## config.mk

```make
export PLATFORM = ihp-sg13g2
export DESIGN_NAME = cmac_tx_axis_arb
export DESIGN_NICKNAME = d
export VERILOG_FILES = /design/src/rtl/cmac_tx_axis_arb.sv
export SDC_FILE = /design/constraint.sdc
export NUM_CORES = 1
export LEC_CHECK = 0
export BUFFER_PORTS_ARGS = -buffer_cell sg13g2_buf_4
export CAP_MARGIN = 40
export CELL_PAD_IN_SITES_DETAIL_PLACEMENT = 0
export CELL_PAD_IN_SITES_GLOBAL_PLACEMENT = 1
export CORE_AREA = 18 18 605 608
export CTS_CLUSTER_DIAMETER = 40
export DETAILED_ROUTE_END_ITERATION = 8
export DIE_AREA = 0 0 623 626
export PLACE_DENSITY = 0.47
export SYNTH_ARGS = -nofsm -noshare
export SYNTH_HDL_FRONTEND = slang
export SYNTH_SLANG_ARGS = --single-unit
```

## constraint.sdc

```tcl
create_clock -name clk -period 1.2 [get_ports clk]
set_input_delay 0.36 -clock clk [delete_from_list [all_inputs] [get_ports clk]]
set_output_delay 0.36 -clock clk [all_outputs]
set_load 0.005 [all_outputs]
```

## src/rtl/cmac_tx_axis_arb.sv

```systemverilog
`default_nettype none
// ============================================================================
// Module   : cmac_tx_axis_arb
// Brief    : Packet-atomic round-robin merge of NUM_CH AXIS sources onto the
//            CMAC TX AXIS port, with a one-stage output register slice.
//            Define CMAC_TX_ARB_PKT_CNT_EN to build per-channel packet counters.
// Revision : 1.0 - initial release
// ============================================================================
module cmac_tx_axis_arb #(
    parameter  int NUM_CH = 2,
    parameter  int DATA_W = 512,
    parameter  int CNT_W  = 32,
    localparam int KEEP_W = DATA_W / 8,
    localparam int CH_W   = $clog2(NUM_CH)
) (
    input  logic                     clk,
    input  logic                     reset,

    input  logic [NUM_CH-1:0]        s_axis_tvalid,
    output logic [NUM_CH-1:0]        s_axis_tready,
    input  logic [NUM_CH*DATA_W-1:0] s_axis_tdata,
    input  logic [NUM_CH*KEEP_W-1:0] s_axis_tkeep,
    input  logic [NUM_CH-1:0]        s_axis_tlast,
    input  logic [NUM_CH-1:0]        s_axis_tuser,

    output logic                     m_axis_tvalid,
    input  logic                     m_axis_tready,
    output logic [DATA_W-1:0]        m_axis_tdata,
    output logic [KEEP_W-1:0]        m_axis_tkeep,
    output logic                     m_axis_tlast,
    output logic                     m_axis_tuser,

    input  logic [NUM_CH-1:0]        ch_enable,
    output logic [CH_W-1:0]          active_ch,
    output logic                     busy,
    output logic [NUM_CH*CNT_W-1:0]  pkt_cnt,
    input  logic                     cnt_clear
);

    typedef enum logic [0:0] {
        ST_IDLE = 1'b0,
        ST_PASS = 1'b1
    } state_t;

    state_t              state_q;
    logic [CH_W-1:0]     active_ch_q;
    logic [CH_W-1:0]     last_ch_q;

    logic                m_tvalid_q;
    logic [DATA_W-1:0]   m_tdata_q;
    logic [KEEP_W-1:0]   m_tkeep_q;
    logic                m_tlast_q;
    logic                m_tuser_q;

    logic                w_out_rdy;
    logic                w_sel_valid;
    logic                w_sel_last;
    logic                w_sel_user;
    logic [DATA_W-1:0]   w_sel_data;
    logic [KEEP_W-1:0]   w_sel_keep;
    logic                w_accept;
    logic                w_accept_last;
    logic [NUM_CH-1:0]   w_tready;

    logic                w_grant_found;
    logic [CH_W-1:0]     w_grant_ch;
    logic [CH_W-1:0]     w_scan_idx;

    // The slot can take a new beat when empty or when it is draining this cycle.
    assign w_out_rdy     = !m_tvalid_q || m_axis_tready;

    assign w_sel_valid   = s_axis_tvalid[active_ch_q];
    assign w_sel_last    = s_axis_tlast[active_ch_q];
    assign w_sel_user    = s_axis_tuser[active_ch_q];
    assign w_sel_data    = s_axis_tdata[int'(active_ch_q)*DATA_W +: DATA_W];
    assign w_sel_keep    = s_axis_tkeep[int'(active_ch_q)*KEEP_W +: KEEP_W];

    assign w_accept      = (state_q == ST_PASS) && w_out_rdy && w_sel_valid;
    assign w_accept_last = w_accept && w_sel_last;

    always_comb begin
        w_tready = '0;
        if (state_q == ST_PASS) begin
            w_tready[active_ch_q] = w_out_rdy;
        end
    end

    assign s_axis_tready = w_tready;

    // Rotating search starting one past the last granted channel.
    always_comb begin
        w_grant_found = 1'b0;
        w_grant_ch    = '0;
        w_scan_idx    = '0;
        for (int k = 1; k <= NUM_CH; k++) begin
            w_scan_idx = CH_W'((int'(last_ch_q) + k) % NUM_CH);
            if (!w_grant_found && s_axis_tvalid[w_scan_idx] && ch_enable[w_scan_idx]) begin
                w_grant_found = 1'b1;
                w_grant_ch    = w_scan_idx;
            end
        end
    end

    always_ff @(posedge clk) begin
        if (reset) begin
            state_q     <= ST_IDLE;
            active_ch_q <= '0;
            last_ch_q   <= CH_W'(NUM_CH - 1);
            m_tvalid_q  <= 1'b0;
            m_tdata_q   <= '0;
            m_tkeep_q   <= '0;
            m_tlast_q   <= 1'b0;
            m_tuser_q   <= 1'b0;
        end else begin
            if (w_accept) begin
                m_tvalid_q <= 1'b1;
                m_tdata_q  <= w_sel_data;
                m_tkeep_q  <= w_sel_keep;
                m_tlast_q  <= w_sel_last;
                m_tuser_q  <= w_sel_user;
            end else if (m_axis_tready) begin
                m_tvalid_q <= 1'b0;
            end

            case (state_q)
                ST_IDLE: begin
                    if (w_grant_found) begin
                        active_ch_q <= w_grant_ch;
                        last_ch_q   <= w_grant_ch;
                        state_q     <= ST_PASS;
                    end
                end
                ST_PASS: begin
                    if (w_accept_last) begin
                        state_q <= ST_IDLE;
                    end
                end
                default: state_q <= ST_IDLE;
            endcase
        end
    end

    assign m_axis_tvalid = m_tvalid_q;
    assign m_axis_tdata  = m_tdata_q;
    assign m_axis_tkeep  = m_tkeep_q;
    assign m_axis_tlast  = m_tlast_q;
    assign m_axis_tuser  = m_tuser_q;
    assign active_ch     = active_ch_q;
    assign busy          = (state_q == ST_PASS);

`ifdef CMAC_TX_ARB_PKT_CNT_EN
    for (genvar g = 0; g < NUM_CH; g++) begin : g_pkt_cnt
        logic [CNT_W-1:0] cnt_q;
        logic [CNT_W-1:0] cnt_d;

        // Clear takes priority over a completing packet in the same cycle.
        always_comb begin
            cnt_d = cnt_q;
            if (cnt_clear) begin
                cnt_d = '0;
            end else if (w_accept_last && (active_ch_q == CH_W'(g))) begin
                cnt_d = cnt_q + CNT_W'(1);
            end
        end

        always_ff @(posedge clk) begin
            if (reset) begin
                cnt_q <= '0;
            end else begin
                cnt_q <= cnt_d;
            end
        end

        assign pkt_cnt[g*CNT_W +: CNT_W] = cnt_q;
    end
`else
    logic unused_cnt_clear;
    assign unused_cnt_clear = cnt_clear;
    assign pkt_cnt          = '0;
`endif

endmodule
`default_nettype wire

```

== Word-level counts from Yosys, hierarchy flattened ==
Cells that the tools add are included.

* Flip-flop bits (word level): 582
* Latch bits: 0
* Bits in writable memories: 0
* ROM bits: 0
* Bits of input ports: 1,164
* Output and inout port bits: 647
* Logic and storage cells: 56
* Memories: 0

* Add/subtract/negate cells: 2
* Multipliers: 0
* Divide/modulo/power cells: 0
* $lt $le $gt $ge: 4
* Equality and inequality tests: 0
* Shift operators: 2
* Muxes and demuxes: 26
* Bitwise gates (word level): 2
* Reductions and logical operators: 12

{| class="wikitable"
|+ Operators with widths
! operator !! count
|-
| 1024-bit by 11-bit variable part select with 512-bit output || 1
|-
| 128-bit by 8-bit variable part select with 64-bit output || 1
|-
| 1-bit two-way mux || 23
|-
| 1-bit logical AND || 7
|-
| 1-bit by 2-bit less-than comparator with 1-bit output, second input constant || 3
|-
| 1-bit adder, second input constant || 2
|-
| 2-bit AND || 1
|-
| 1-bit logical NOT || 2
|-
| 2-bit two-way mux || 1
|-
| 1-bit one-hot mux with 2 select lines || 1
|-
| 2-bit AND reduction || 1
|-
| 2-bit nonzero test || 1
|-
| 1-bit demux with 1-bit select || 1
|-
| 1-bit greater-or-equal comparator, second input constant || 1
|-
| 1-bit logical OR || 1
|-
| 1-bit NOT || 1
|}

== Logic depth before layout (Yosys ltp) ==
Gate-level depths: netlist (run 1).

* Word-level depth: 11
* Depth in mapped cells: 8
* Gate-level depth less buffers: 3

== Worst setup path before layout (run 1) ==
OpenSTA, ideal clock, no wires.

* Path type: input to register
* From: input port m_axis_tready
* To: register m_tdata_q[435], in the netlist m_axis_tdata[435]
* Setup time: 0.118 ns
* Arrival time: 1.097 ns
* Data required time: 1.082 ns
* Slack: -0.016 ns
* Stages on the path: 8
* Path buffers: 5
* Cell sequence: nand2b_1 buf_1 nand3_1 buf_8 buf_8 buf_16 buf_8 mux2_1

* Longest elaborated chain between the ends: 3

{| class="wikitable"
|+ Ends and longest elaborated chain
! item !! line !! source
|-
| from (decl) || 27 || <nowiki>input logic m_axis_tready,</nowiki>
|-
| 1-bit logical OR || 70 || <nowiki>assign w_out_rdy = !m_tvalid_q || m_axis_tready;</nowiki>
|-
| 1-bit logical AND (2 in a row) || 78 || <nowiki>assign w_accept = (state_q == ST_PASS) && w_out_rdy && w_sel_valid;</nowiki>
|-
| to (signal assigned) || 117 || <nowiki>m_tdata_q <= w_sel_data;</nowiki>
|-
| to (decl) || 50 || <nowiki>logic [DATA_W-1:0] m_tdata_q;</nowiki>
|}

No other way between the ends.
A chain may end at the register's enable or synchronous reset.

== Worst setup path in the final report (run 1) ==
* From: register active_ch_q, in the netlist active_ch
* To: register m_tdata_q[390], in the netlist m_axis_tdata[390]

* Longest elaborated chain between the ends: 3
* Elaborated cells between the ends (all ways): 4
* Classes of those cells: shift (1); mux (2); reduce/logical (1)

{| class="wikitable"
|+ Ends and longest elaborated chain
! item !! line !! source
|-
| from (decl) || 46 || <nowiki>logic [CH_W-1:0] active_ch_q;</nowiki>
|-
| from (signal assigned) || 128 || <nowiki>active_ch_q <= w_grant_ch;</nowiki>
|-
| branches (longest 3 deep; another with 1024-bit by 11-bit variable part select with 512-bit output) || - ||
|}

Parallel ways; which one is timed is not known. The select of a mux whose other input is x is not followed.

==> out/qor.txt, run 1 <==
Status -> finished with violations
Failing checks -> max-fanout violations, negative setup slack
Share of layout cells above drive strength 1 -> 0.364
Required @ worst endpoint -> 1.52 ns
Largest family of logic cells by synthesized area -> simple AND/OR/NAND/NOR gates
Drt drc -> 0
Synth Flop Type -> dfrbpq_1
Critical path class -> register to register
Max-fanout violation count -> 1
Hold Startpoint -> ch_enable[0]
Post-Route WL -> 320,000 um
Post-synthesis mux area share -> 0.168
Clock Latency Late Sink -> 0.43 ns
Final Slew Violations -> 0
Simple-gate share of the synthesized area -> 0.236
Period utilization -> 1.25
Clock slew at reported path FFs -> 0.02 ns
Comb power frac -> 0.129
CTS sink count -> 582
Worst hold path class -> primary input to register
Compound-Gate Fraction of Synth Area -> 0.0844
First-pass GRT wire length -> 411,000 um
WHS Endpoint -> busy
Setup slack, reg-to-reg -> -0.30 ns
Rel. slew slack -> 0.907
Fin crit period -> 1.50 ns
Dpl cell area -> 97,600 sq um
Finished Layout Cells -> 6,969
Sw Share -> 0.190
Layout Area Growth over Synthesis -> 79.4%
Place WS -> -0.679 ns
1st-pass router iterations -> 5
Synth Cell Area -> 62,700 sq um
CP arrival -> 1.82 ns
Top Ports -> 1,811
Seq pwr share -> 0.353
Most common cell in the netlist -> dfrbpq_1
Taps Inserted -> 0
Max incr delay on CP -> 0.18 ns
GRT Util Overall -> 0.102
Post-synth top cells -> dfrbpq_1, a21oi_1, mux2_1
Total number of vias -> 35,800
Gpl congestion -> 0.642
Reg-to-reg critical path startpoint -> active_ch
CTS tree -> done
Slowest-stage cell, CP -> dfrbpq_2
Sequential fraction of the synthesis area -> 0.455
Setup crit start kind -> register
HPWL Detailed -> 285,000 um
FP Rows -> 155
Synthesis-stage register bit count -> 582
WL/cell -> 45.9 um
Crit-path cells -> buf_1, buf_8, buf_8, mux2_2, nand3_1, buf_8, buf_16, buf_8, buf_16, buf_8, buf_8, mux2_1
Reg2Reg Depth -> 12
Post-route cell area -> 113,000 sq um
Inserted Clock Buffers -> 230
1st-iter DRT viols -> 1,712
XOR/XNOR share of the synthesized area -> 0
Max frequency -> 666 MHz
Crit Reg-Reg Endpoint -> m_axis_tdata[390]
Final count of hold timing violations -> 0
RSZ-0062 raised after global routing -> yes
Drt via density -> 5.14
Fin nets -> 8,000
Final setup violating endpoints -> 583
Leakage -> 15,500 nW
Die W -> 623 um
Placed Cells -> 6,572
Clock power frac -> 0.518
Final ANT Viol Nets -> 0
Skew final -> 0.00773 ns
Largest net degree at the start of global routing -> 17
Critical Path End Type -> register
Pint -> 64.3 mW
Maxcap violations -> 0
Synth area leader -> dfrbpq_1
Number of buffers added on ports -> 1,745
Die area -> 390,000 sq um
Setup tns final -> -130.08 ns
CTS max path bufs -> 4
CP most frequent cell -> buf_8
Netlist cell types -> 21
Syn avg cell area -> 16.1 sq um
Worst vdd rail ir drop -> 27.6 mV
Hold depth -> 3
Fill cell count -> 22,700
Yosys warnings -> 1
Die height -> 626 um
Crit path max fanout -> 8
Root Driver -> buf_16
Core Box Area -> 344,000 sq um
Worst setup margin -> -0.302 ns
Initial antenna violation count -> 2
Top cell type's share of synthesized area -> 0.455
Mapped Cells -> 3,884
Pwr Density -> 705 nW/um^2
Vias in the first global route -> 39,100
Worst slew pin tran -> 0.233 ns
Synth top area cells -> dfrbpq_1, mux2_1, a21oi_1, nand2b_1, nor2b_1
Hold_buf cts -> 0
Min Hold Slack -> 0.196 ns
Psw -> 15.0 mW
H-Tree Depth -> 5
Starting Density -> 0.182
Grt ovf -> 0
## placed cells by master (no fill, tap or decap), types with 2 or more instances in the layout
master and instances:
a21oi_1 550, a21oi_2 30, and2_1 2, buf_1 276, buf_16 307, buf_2 153, buf_4 1805, buf_8 183
dfrbpq_1 580, dfrbpq_2 2, inv_1 56, inv_2 48, inv_4 2, mux2_1 579, nand2_1 576, nand2_2 3
nand2b_1 578, nand3_1 2, nand3b_1 2, nor2b_1 579, o21ai_1 2, tiehi 582, tielo 64
## stage by stage
step | util | power [mW]
CTS | 0.327 | 79.8
global route | 0.327 | 81.7
finish | 0.327 | 79.3
global placement | 0.284 | 37.8
floorplan | - | 31.8
detailed placement | 0.284 | 37.8
## critical path, delay by kind of cell, from the launching register on
kind	cells	cell delay [ns]
simple gates	1	0.12
flops	1	0.18
buf+inv	9	0.80
mux	2	0.29
## layer usage
metal | track usage | wire, um
Metal4 | 0.000961 | 4070
Metal2 | 0.230 | 160000
Metal3 | 0.181 | 155000
Metal5 | 0 | 233
## power groups by stage
| stage | combinational [mW] | clock [mW] | sequential, mW |
|---|---|---|---|
| global route | 11.0 | 42.6 | 28.1 |
| floorplan | 3.76 | 0 | 28.1 |
| finish | 10.2 | 41.1 | 28.0 |
| CTS | 10.3 | 41.5 | 28.0 |
| detailed placement | 9.61 | 0 | 28.2 |
| global placement | 9.62 | 0 | 28.2 |
## how the worst max path moves through the flow
stage,start,to,slack [ns],cells past startpoint
finish,active_ch,m_axis_tdata[390],-0.30,12
global route,active_ch,active_ch,-0.46,7
CTS,active_ch,active_ch,-0.43,7
detailed placement,active_ch,m_axis_tdata[445],-0.68,10
global placement,m_axis_tready,m_axis_tdata[439],-0.67,8
floorplan,m_axis_tready,m_axis_tdata[435],0.01,8
## cells by family (layout without fill, tap and decap cells)
kind of cell           Yosys count  in the layout
DFF                            582            582
AOI/OAI and AO/OA              583            583
other                            2            647
muxes                          580            580
and+or+nand+nor               1747           1747
buffers and inverters          390           2830
## area by class of cell
class	count	area, sq um	share of cell area
Antenna cell	1	5.44	0.0000484
Clock buffer	258	11300	0.101
Clock inverter	106	675	0.00600
Multi-Input combinational cell	2910	30800	0.274
Sequential cell	582	28500	0.253
Tie cell	646	4690	0.0417
Timing Repair Buffer	2466	36500	0.324
## sequential cells by signal, indices dropped and copies added (netlist names)
name / flops
m_axis_tlast: 1
m_axis_tvalid: 1
last_ch_q: 1
active_ch: 1
busy: 1
m_axis_tkeep: 64
m_axis_tuser: 1
m_axis_tdata: 512
## what timing repair did
item,4_1_cts,5_1_grt
cloned,0,0
gates resized for setup,269,21
setup buffers,29,4
setup endpoints to repair,1135,1160
pin swaps,12,0
Power figures use the tool's default switching activity.
==> run 2: changes to the inputs <==
--- a/config.mk
+++ b/config.mk
@@ -13,7 +13,7 @@
 export CTS_CLUSTER_DIAMETER = 40
 export DETAILED_ROUTE_END_ITERATION = 8
 export DIE_AREA = 0 0 623 626
-export PLACE_DENSITY = 0.47
+export PLACE_DENSITY = 0.56
 export SYNTH_ARGS = -nofsm -noshare
 export SYNTH_HDL_FRONTEND = slang
 export SYNTH_SLANG_ARGS = --single-unit
==> out/qor.txt, run 2 (synthesis gave the netlist of run 1 again) <==
Status -> finished with violations (unchanged)
Failing checks -> max-fanout violations, negative setup slack (unchanged)
Max frequency -> 698 MHz (was 666 MHz)
Min Hold Slack -> 0.173 ns (was 0.196 ns)
Busiest grt layer -> Metal2 (unchanged)
Inserted Clock Buffers -> 225 (was 230)
Worst setup margin -> -0.233 ns (was -0.302 ns)
Reg-to-reg critical path startpoint -> active_ch (unchanged)
GR Layer Usage Metal3 -> 0.163 (was 0.181)
Comb power frac -> 0.131 (was 0.129)
H-Tree Depth -> 5 (unchanged)
Leakage -> 15,400 nW (was 15,500 nW)
Vias in the first global route -> 38,700 (was 39,100)
Total Power -> 80.7 mW (was 79.3 mW)
Drt via density -> 5.24 (was 5.14)
Place WS -> -0.525 ns (was -0.679 ns)
Skew final -> 0.0108 ns (was 0.00773 ns)
Max-fanout violation count -> 1 (unchanged)
Taps Inserted -> 0 (unchanged)
Share of layout cells above drive strength 1 -> 0.387 (was 0.364)
Setup crit start kind -> register (unchanged)
CP most frequent cell -> buf_16 (was buf_8)
Worst vdd rail ir drop -> 29.1 mV (was 27.6 mV)
Required @ worst endpoint -> 1.51 ns (was 1.52 ns)
Die W -> 623 um (unchanged)
Die height -> 626 um (unchanged)
1st-pass router iterations -> 5 (unchanged)
Starting Density -> 0.182 (unchanged)
Hold depth -> 3 (unchanged)
FP Rows -> 155 (unchanged)
Die area -> 390,000 sq um (unchanged)
Critical path class -> register to register (unchanged)
Pwr Density -> 702 nW/um^2 (was 705 nW/um^2)
Core Box Area -> 344,000 sq um (unchanged)
WL/cell -> 44.2 um (was 45.9 um)
Layout Area Growth over Synthesis -> 83.2% (was 79.4%)
Max reg flops -> 512 (unchanged)
Fin crit period -> 1.43 ns (was 1.50 ns)
Initial antenna violation count -> 3 (was 2)
Hold_buf cts -> 0 (unchanged)
Total number of vias -> 36,500 (was 35,800)
Final setup violating endpoints -> 578 (was 583)
Metal2 usage -> 0.230 (about the same)
Post-Route WL -> 308,000 um (was 320,000 um)
RSZ-0062 raised after global routing -> yes (unchanged)
Crit path max fanout -> 8 (unchanged)
Final ANT Viol Nets -> 0 (unchanged)
Reg2Reg Depth -> 11 (was 12)
Rel. slew slack -> 0.897 (was 0.907)
Crit-path cells -> buf_2, mux2_1, nand3_1, buf_8, buf_16, buf_8, buf_16, buf_16, buf_16, buf_16, mux2_1 (was buf_1, buf_8, buf_8, mux2_2, nand3_1, buf_8, buf_16, buf_8, buf_16, buf_8, buf_8, mux2_1)
Gpl congestion -> 0.653 (was 0.642)
Layout Utilization -> 0.334 (was 0.327)
Fill cell count -> 22,300 (was 22,700)
Sw Share -> 0.188 (was 0.190)
Top Ports -> 1,811 (unchanged)
Grt Metal4 use -> 0.000866 (was 0.000961)
Grt ovf -> 0 (unchanged)
Number of buffers added on ports -> 1,745 (unchanged)
Critical Path End Type -> register (unchanged)
Pint -> 65.5 mW (was 64.3 mW)
CTS tree -> done (unchanged)
Worst slew pin tran -> 0.259 ns (was 0.233 ns)
Root Driver -> buf_16 (unchanged)
Final Slew Violations -> 0 (unchanged)
Clock slew at reported path FFs -> 0.02 ns (about the same)
CTS max path bufs -> 4 (unchanged)
HPWL Detailed -> 273,000 um (was 285,000 um)
CP Launch Point -> active_ch (unchanged)
Slowest-stage cell, CP -> dfrbpq_2 (unchanged)
CP arrival -> 1.74 ns (was 1.82 ns)
Clock Latency Late Sink -> 0.43 ns (about the same)
First-pass GRT wire length -> 395,000 um (was 411,000 um)
1st-iter DRT viols -> 2,037 (was 1,712)
Seq pwr share -> 0.348 (was 0.353)
Psw -> 15.2 mW (was 15.0 mW)
Drt drc -> 0 (unchanged)
Period utilization -> 1.19 (was 1.25)
Hold Startpoint -> ch_enable[0] (unchanged)
Setup slack, reg-to-reg -> -0.23 ns (was -0.30 ns)
Fin nets -> 7,996 (was 8,000)
Final count of hold timing violations -> 0 (unchanged)
Maxcap violations -> 0 (unchanged)
Max incr delay on CP -> 0.20 ns (was 0.18 ns)
Largest net degree at the start of global routing -> 17 (unchanged)
Worst hold path class -> primary input to register (unchanged)
Most common cell after layout, fill and taps aside -> buf_4 (unchanged)
GRT Util Overall -> 0.0970 (was 0.102)
Clock power frac -> 0.521 (was 0.518)
CTS sink count -> 582 (unchanged)
Commonest cells after routing, fill and taps aside -> buf_4, tiehi, mux2_1, nor2b_1, nand2b_1 (was buf_4, tiehi, dfrbpq_1, nor2b_1, mux2_1)
run 2: cell types whose count changed in the layout (fill, tap and decap cells not counted), moves of 8 or more:
cell      before  now
a21oi_1      550  466
a21oi_2       30  114
buf_16       307  357
nand2_1      576  544
nand2_2        3   35
buf_2        153  136
inv_1         56   39
dfrbpq_1     580  569
dfrbpq_2       2   13
buf_1        276  267
nand2b_1     578  570
nand2b_2       1    9
run 2: per-layer routing:
layer,up-vias,routed length (um),part of all wire
Metal5,-,160,0.00052
Metal1,18600,-,-
Metal2,17300,161000,0.52
Metal4,10,5660,0.018
Metal3,602,141000,0.46
run 2: timing repair:
action / 4_1_cts / 5_1_grt
resized for setup: 308 / 307
gates cloned: 0 / 0
setup buffers: 37 / 32
setup endpoints to repair: 1123 / 1162
pin swaps: 6 / 16
run 2: final cells by class:
type | count | area (sq um) | share of cell area
Clock buffer | 270 | 11700 | 0.102
Timing Repair Buffer | 2467 | 38000 | 0.331
Multi-Input combinational cell | 2910 | 31400 | 0.273
Sequential cell | 582 | 28500 | 0.248
Clock inverter | 90 | 590 | 0.00513
Antenna cell | 1 | 5.44 | 0.0000474
Tie cell | 646 | 4690 | 0.0408
run 2: stage by stage:
step / cell area [sq um] / instances / TNS (ns)
final: 115000 / 6966 / -75.99
after global routing: 115000 / 6966 / -176.00
after CTS: 113000 / 6949 / -141.91
after detailed placement: 97200 / 6558 / -211.37
after global placement: 97100 / 6549 / -208.98
after floorplan: 67400 / 4528 / 0
run 2: worst max-delay path: cells and delay by family (launching register included):
| family | cells | cell delay (ns) |
|---|---|---|
| AND/OR/NAND/NOR | 1 | 0.12 |
| flip-flops | 1 | 0.20 |
| buffers and inverters | 8 | 0.69 |
| multiplexers | 2 | 0.29 |
run 2: final timing paths:
check / to
min: busy
min reg2reg: last_ch_q
max reg2reg: m_axis_tdata[246]
max: m_axis_tdata[246]
run 2: power groups by stage:
stage | Sequential, mW | Combinational, mW | Clock (mW)
after floorplan | 28.1 | 3.76 | 0
after global placement | 28.2 | 9.43 | 0
after detailed placement | 28.2 | 9.44 | 0
after CTS | 28.1 | 10.3 | 42.2
after global routing | 28.1 | 11.3 | 43.4
final | 28.0 | 10.6 | 42.0
==> run 3: changes to the inputs <==
--- a/config.mk
+++ b/config.mk
@@ -6,14 +6,15 @@
 export NUM_CORES = 1
 export LEC_CHECK = 0
 export BUFFER_PORTS_ARGS = -buffer_cell sg13g2_buf_4
-export CAP_MARGIN = 40
+export CAP_MARGIN = 20
 export CELL_PAD_IN_SITES_DETAIL_PLACEMENT = 0
 export CELL_PAD_IN_SITES_GLOBAL_PLACEMENT = 1
-export CORE_AREA = 18 18 605 608
+export CORE_AREA = 30 30 592 595
+export CTS_BUF_LIST = sg13g2_buf_2 sg13g2_buf_4 sg13g2_buf_8
 export CTS_CLUSTER_DIAMETER = 40
 export DETAILED_ROUTE_END_ITERATION = 8
-export DIE_AREA = 0 0 623 626
-export PLACE_DENSITY = 0.56
+export DIE_AREA = 0 0 622 625
+export PLACE_DENSITY = 0.59
 export SYNTH_ARGS = -nofsm -noshare
 export SYNTH_HDL_FRONTEND = slang
 export SYNTH_SLANG_ARGS = --single-unit
==> out/qor.txt, run 3 (synthesis gave the netlist of run 1 again) <==
Die W -> 622 um (was 623 um)
Worst vdd rail ir drop -> 20.8 mV (was 29.1 mV)
HPWL Detailed -> 287,000 um (was 273,000 um)
Inserted Clock Buffers -> 225 (unchanged)
Most common cell after layout, fill and taps aside -> buf_4 (unchanged)
Largest net degree at the start of global routing -> 17 (unchanged)
Critical path class -> register to register (unchanged)
Leakage -> 14,000 nW (was 15,400 nW)
Final count of hold timing violations -> 0 (unchanged)
CTS max path bufs -> 4 (unchanged)
Final Slew Violations -> 0 (unchanged)
Wire length on Metal4 -> 5960 um (was 5660 um)
Layout Area Growth over Synthesis -> 68.0% (was 83.2%)
Crit path max fanout -> 8 (unchanged)
H-Tree Depth -> 5 (unchanged)
Setup crit start kind -> register (unchanged)
Taps Inserted -> 0 (unchanged)
Maxcap violations -> 0 (unchanged)
Crit-path cells -> buf_8, buf_1, buf_2, buf_1, buf_1, nand2b_1, a21oi_1, mux2_1 (was buf_2, mux2_1, nand3_1, buf_8, buf_16, buf_8, buf_16, buf_16, buf_16, buf_16, mux2_1)
Initial antenna violation count -> 4 (was 3)
1st-pass router iterations -> 5 (unchanged)
First-pass GRT wire length -> 408,000 um (was 395,000 um)
Drt via density -> 5.25 (was 5.24)
CP arrival -> 1.85 ns (was 1.74 ns)
Fin crit period -> 1.46 ns (was 1.43 ns)
Total number of vias -> 36,600 (was 36,500)
Failing checks -> max-fanout violations, negative setup slack (unchanged)
Total Power -> 62.9 mW (was 80.7 mW)
Share of layout cells above drive strength 1 -> 0.359 (was 0.387)
Dpl cell area -> 97,500 sq um (was 97,200 sq um)
Die height -> 625 um (was 626 um)
Post-Route WL -> 320,000 um (was 308,000 um)
Final setup violating endpoints -> 586 (was 578)
Rel. slew slack -> 0.907 (was 0.897)
Crit path max-delay family -> buffers and inverters (unchanged)
Max incr delay on CP -> 0.21 ns (was 0.20 ns)
RSZ-0062 raised after global routing -> yes (unchanged)
Status -> finished with violations (unchanged)
Worst hold path class -> primary input to register (unchanged)
1st-iter DRT viols -> 2,027 (was 2,037)
Fin nets -> 7,982 (was 7,996)
Vias in the first global route -> 38,900 (was 38,700)
Period utilization -> 1.22 (was 1.19)
Number of buffers added on ports -> 1,745 (unchanged)
FP Rows -> 149 (was 155)
Final ANT Viol Nets -> 0 (unchanged)
Top Ports -> 1,811 (unchanged)
Required @ worst endpoint -> 1.59 ns (was 1.51 ns)
Gpl congestion -> 0.666 (was 0.653)
Post-route cell area -> 105,000 sq um (was 115,000 sq um)
WL/cell -> 45.9 um (was 44.2 um)
CP bufs+invs -> 5 (was 8)
Worst setup margin -> -0.264 ns (was -0.233 ns)
Max reg flops -> 512 (unchanged)
Clock Latency Late Sink -> 0.51 ns (was 0.43 ns)
Core Box Area -> 316,000 sq um (was 344,000 sq um)
CTS sink count -> 582 (unchanged)
CTS tree -> done (unchanged)
Clock slew at reported path FFs -> 0.03 ns (was 0.02 ns)
Max frequency -> 683 MHz (was 698 MHz)
Drt drc -> 0 (unchanged)
Root Driver -> buf_8 (was buf_16)
Metal3 routed WL -> 148,000 um (was 141,000 um)
Die area -> 389,000 sq um (was 390,000 sq um)
Critical Path End Type -> register (unchanged)
Pwr Density -> 597 nW/um^2 (was 702 nW/um^2)
CP most frequent cell -> buf_1 (was buf_16)
Starting Density -> 0.198 (was 0.182)
Max-fanout violation count -> 1 (unchanged)
Slowest-stage cell, CP -> dfrbpq_2 (unchanged)
Worst slew pin tran -> 0.232 ns (was 0.259 ns)
Grt ovf -> 0 (unchanged)
GRT Util Overall -> 0.102 (was 0.0970)
Metal2 WL -> 165,000 um (was 161,000 um)
Skew final -> 0.0173 ns (was 0.0108 ns)
Commonest cells after routing, fill and taps aside -> buf_4, tiehi, mux2_1 (was buf_4, tiehi, mux2_1, nor2b_1, nand2b_1)
## run 3: cell types whose count changed in the layout (fill, tap and decap cells not counted), moves of 14 or more
cell	previous run	this run
a21oi_1	466	556
a21oi_2	114	24
buf_1	267	309
buf_16	357	16
buf_2	136	150
buf_4	1800	1837
buf_8	177	410
nand2_1	544	577
nand2_2	35	2
## run 3: cell type report
type / instances / area (sq um)
Clock inverter: 99 / 660
Multi-Input combinational cell: 2910 / 30800
Clock buffer: 272 / 6420
Sequential cell: 582 / 28500
Fill cell: 20800 / 211000
Timing Repair Buffer: 2453 / 34300
Tie cell: 646 / 4690
Antenna cell: 2 / 10.9
## run 3: timing repair
action / CTS / global route
setup buffers: 11 / 1
endpoints found under the setup margin: 1162 / 1162
cloned: 0 / 0
pin swaps: 4 / 1
hold buffers: 0 / 3
resized for setup: 98 / 13
hold endpoints to repair: 0 / 3
## run 3: report_power, final
part	total (mW)	internal, mW	switching (mW)
logic	9.69	5.76	3.92
registers	28.0	27.6	0.389
clock network	25.2	16.9	8.25
## run 3: path summary, 6_finish.rpt
path                            slack [ns]                 to  cells past startpoint         start
worst max-delay path                 -0.26  m_axis_tdata[327]                      8     active_ch
worst min-delay path                  0.11               busy                      3  ch_enable[0]
worst max register to register       -0.26  m_axis_tdata[327]                      8     active_ch
worst min register to register        0.35          last_ch_q                      2     last_ch_q
## run 3: tightest hold or removal path: cells and delay by family
family / cells / cell delay (ns)
AND/OR/NAND/NOR: 1 / 0.07
buffers and inverters: 1 / 0.06
AO/OA/AOI/OAI: 1 / 0.08
## run 3: per-stage QoR
| step | util | setup WS (ns) | TNS (ns) | hold WS (ns) | std cells |
|---|---|---|---|---|---|
| final | 0.333 | -0.264 | -77.31 | 0.106 | 6964 |
| after global routing | 0.333 | -0.381 | -200.41 | 0.00116 | 6964 |
| after CTS | 0.333 | -0.329 | -133.11 | 0.00982 | 6958 |
| after detailed placement | 0.308 | -0.465 | -221.08 | 0.336 | 6577 |
| after global placement | 0.308 | -0.468 | -223.92 | 0.333 | 6568 |
| after floorplan | - | 0.0146 | 0 | 0.310 | 4528 |
## run 3: per-layer routing
metal,GRT usage,vias to the layer above,share of wire
Metal1,-,18600,-
Metal2,0.239,17400,0.52
Metal3,0.172,605,0.46
Metal4,0.00215,10,0.019
Metal5,0,-,0.00031
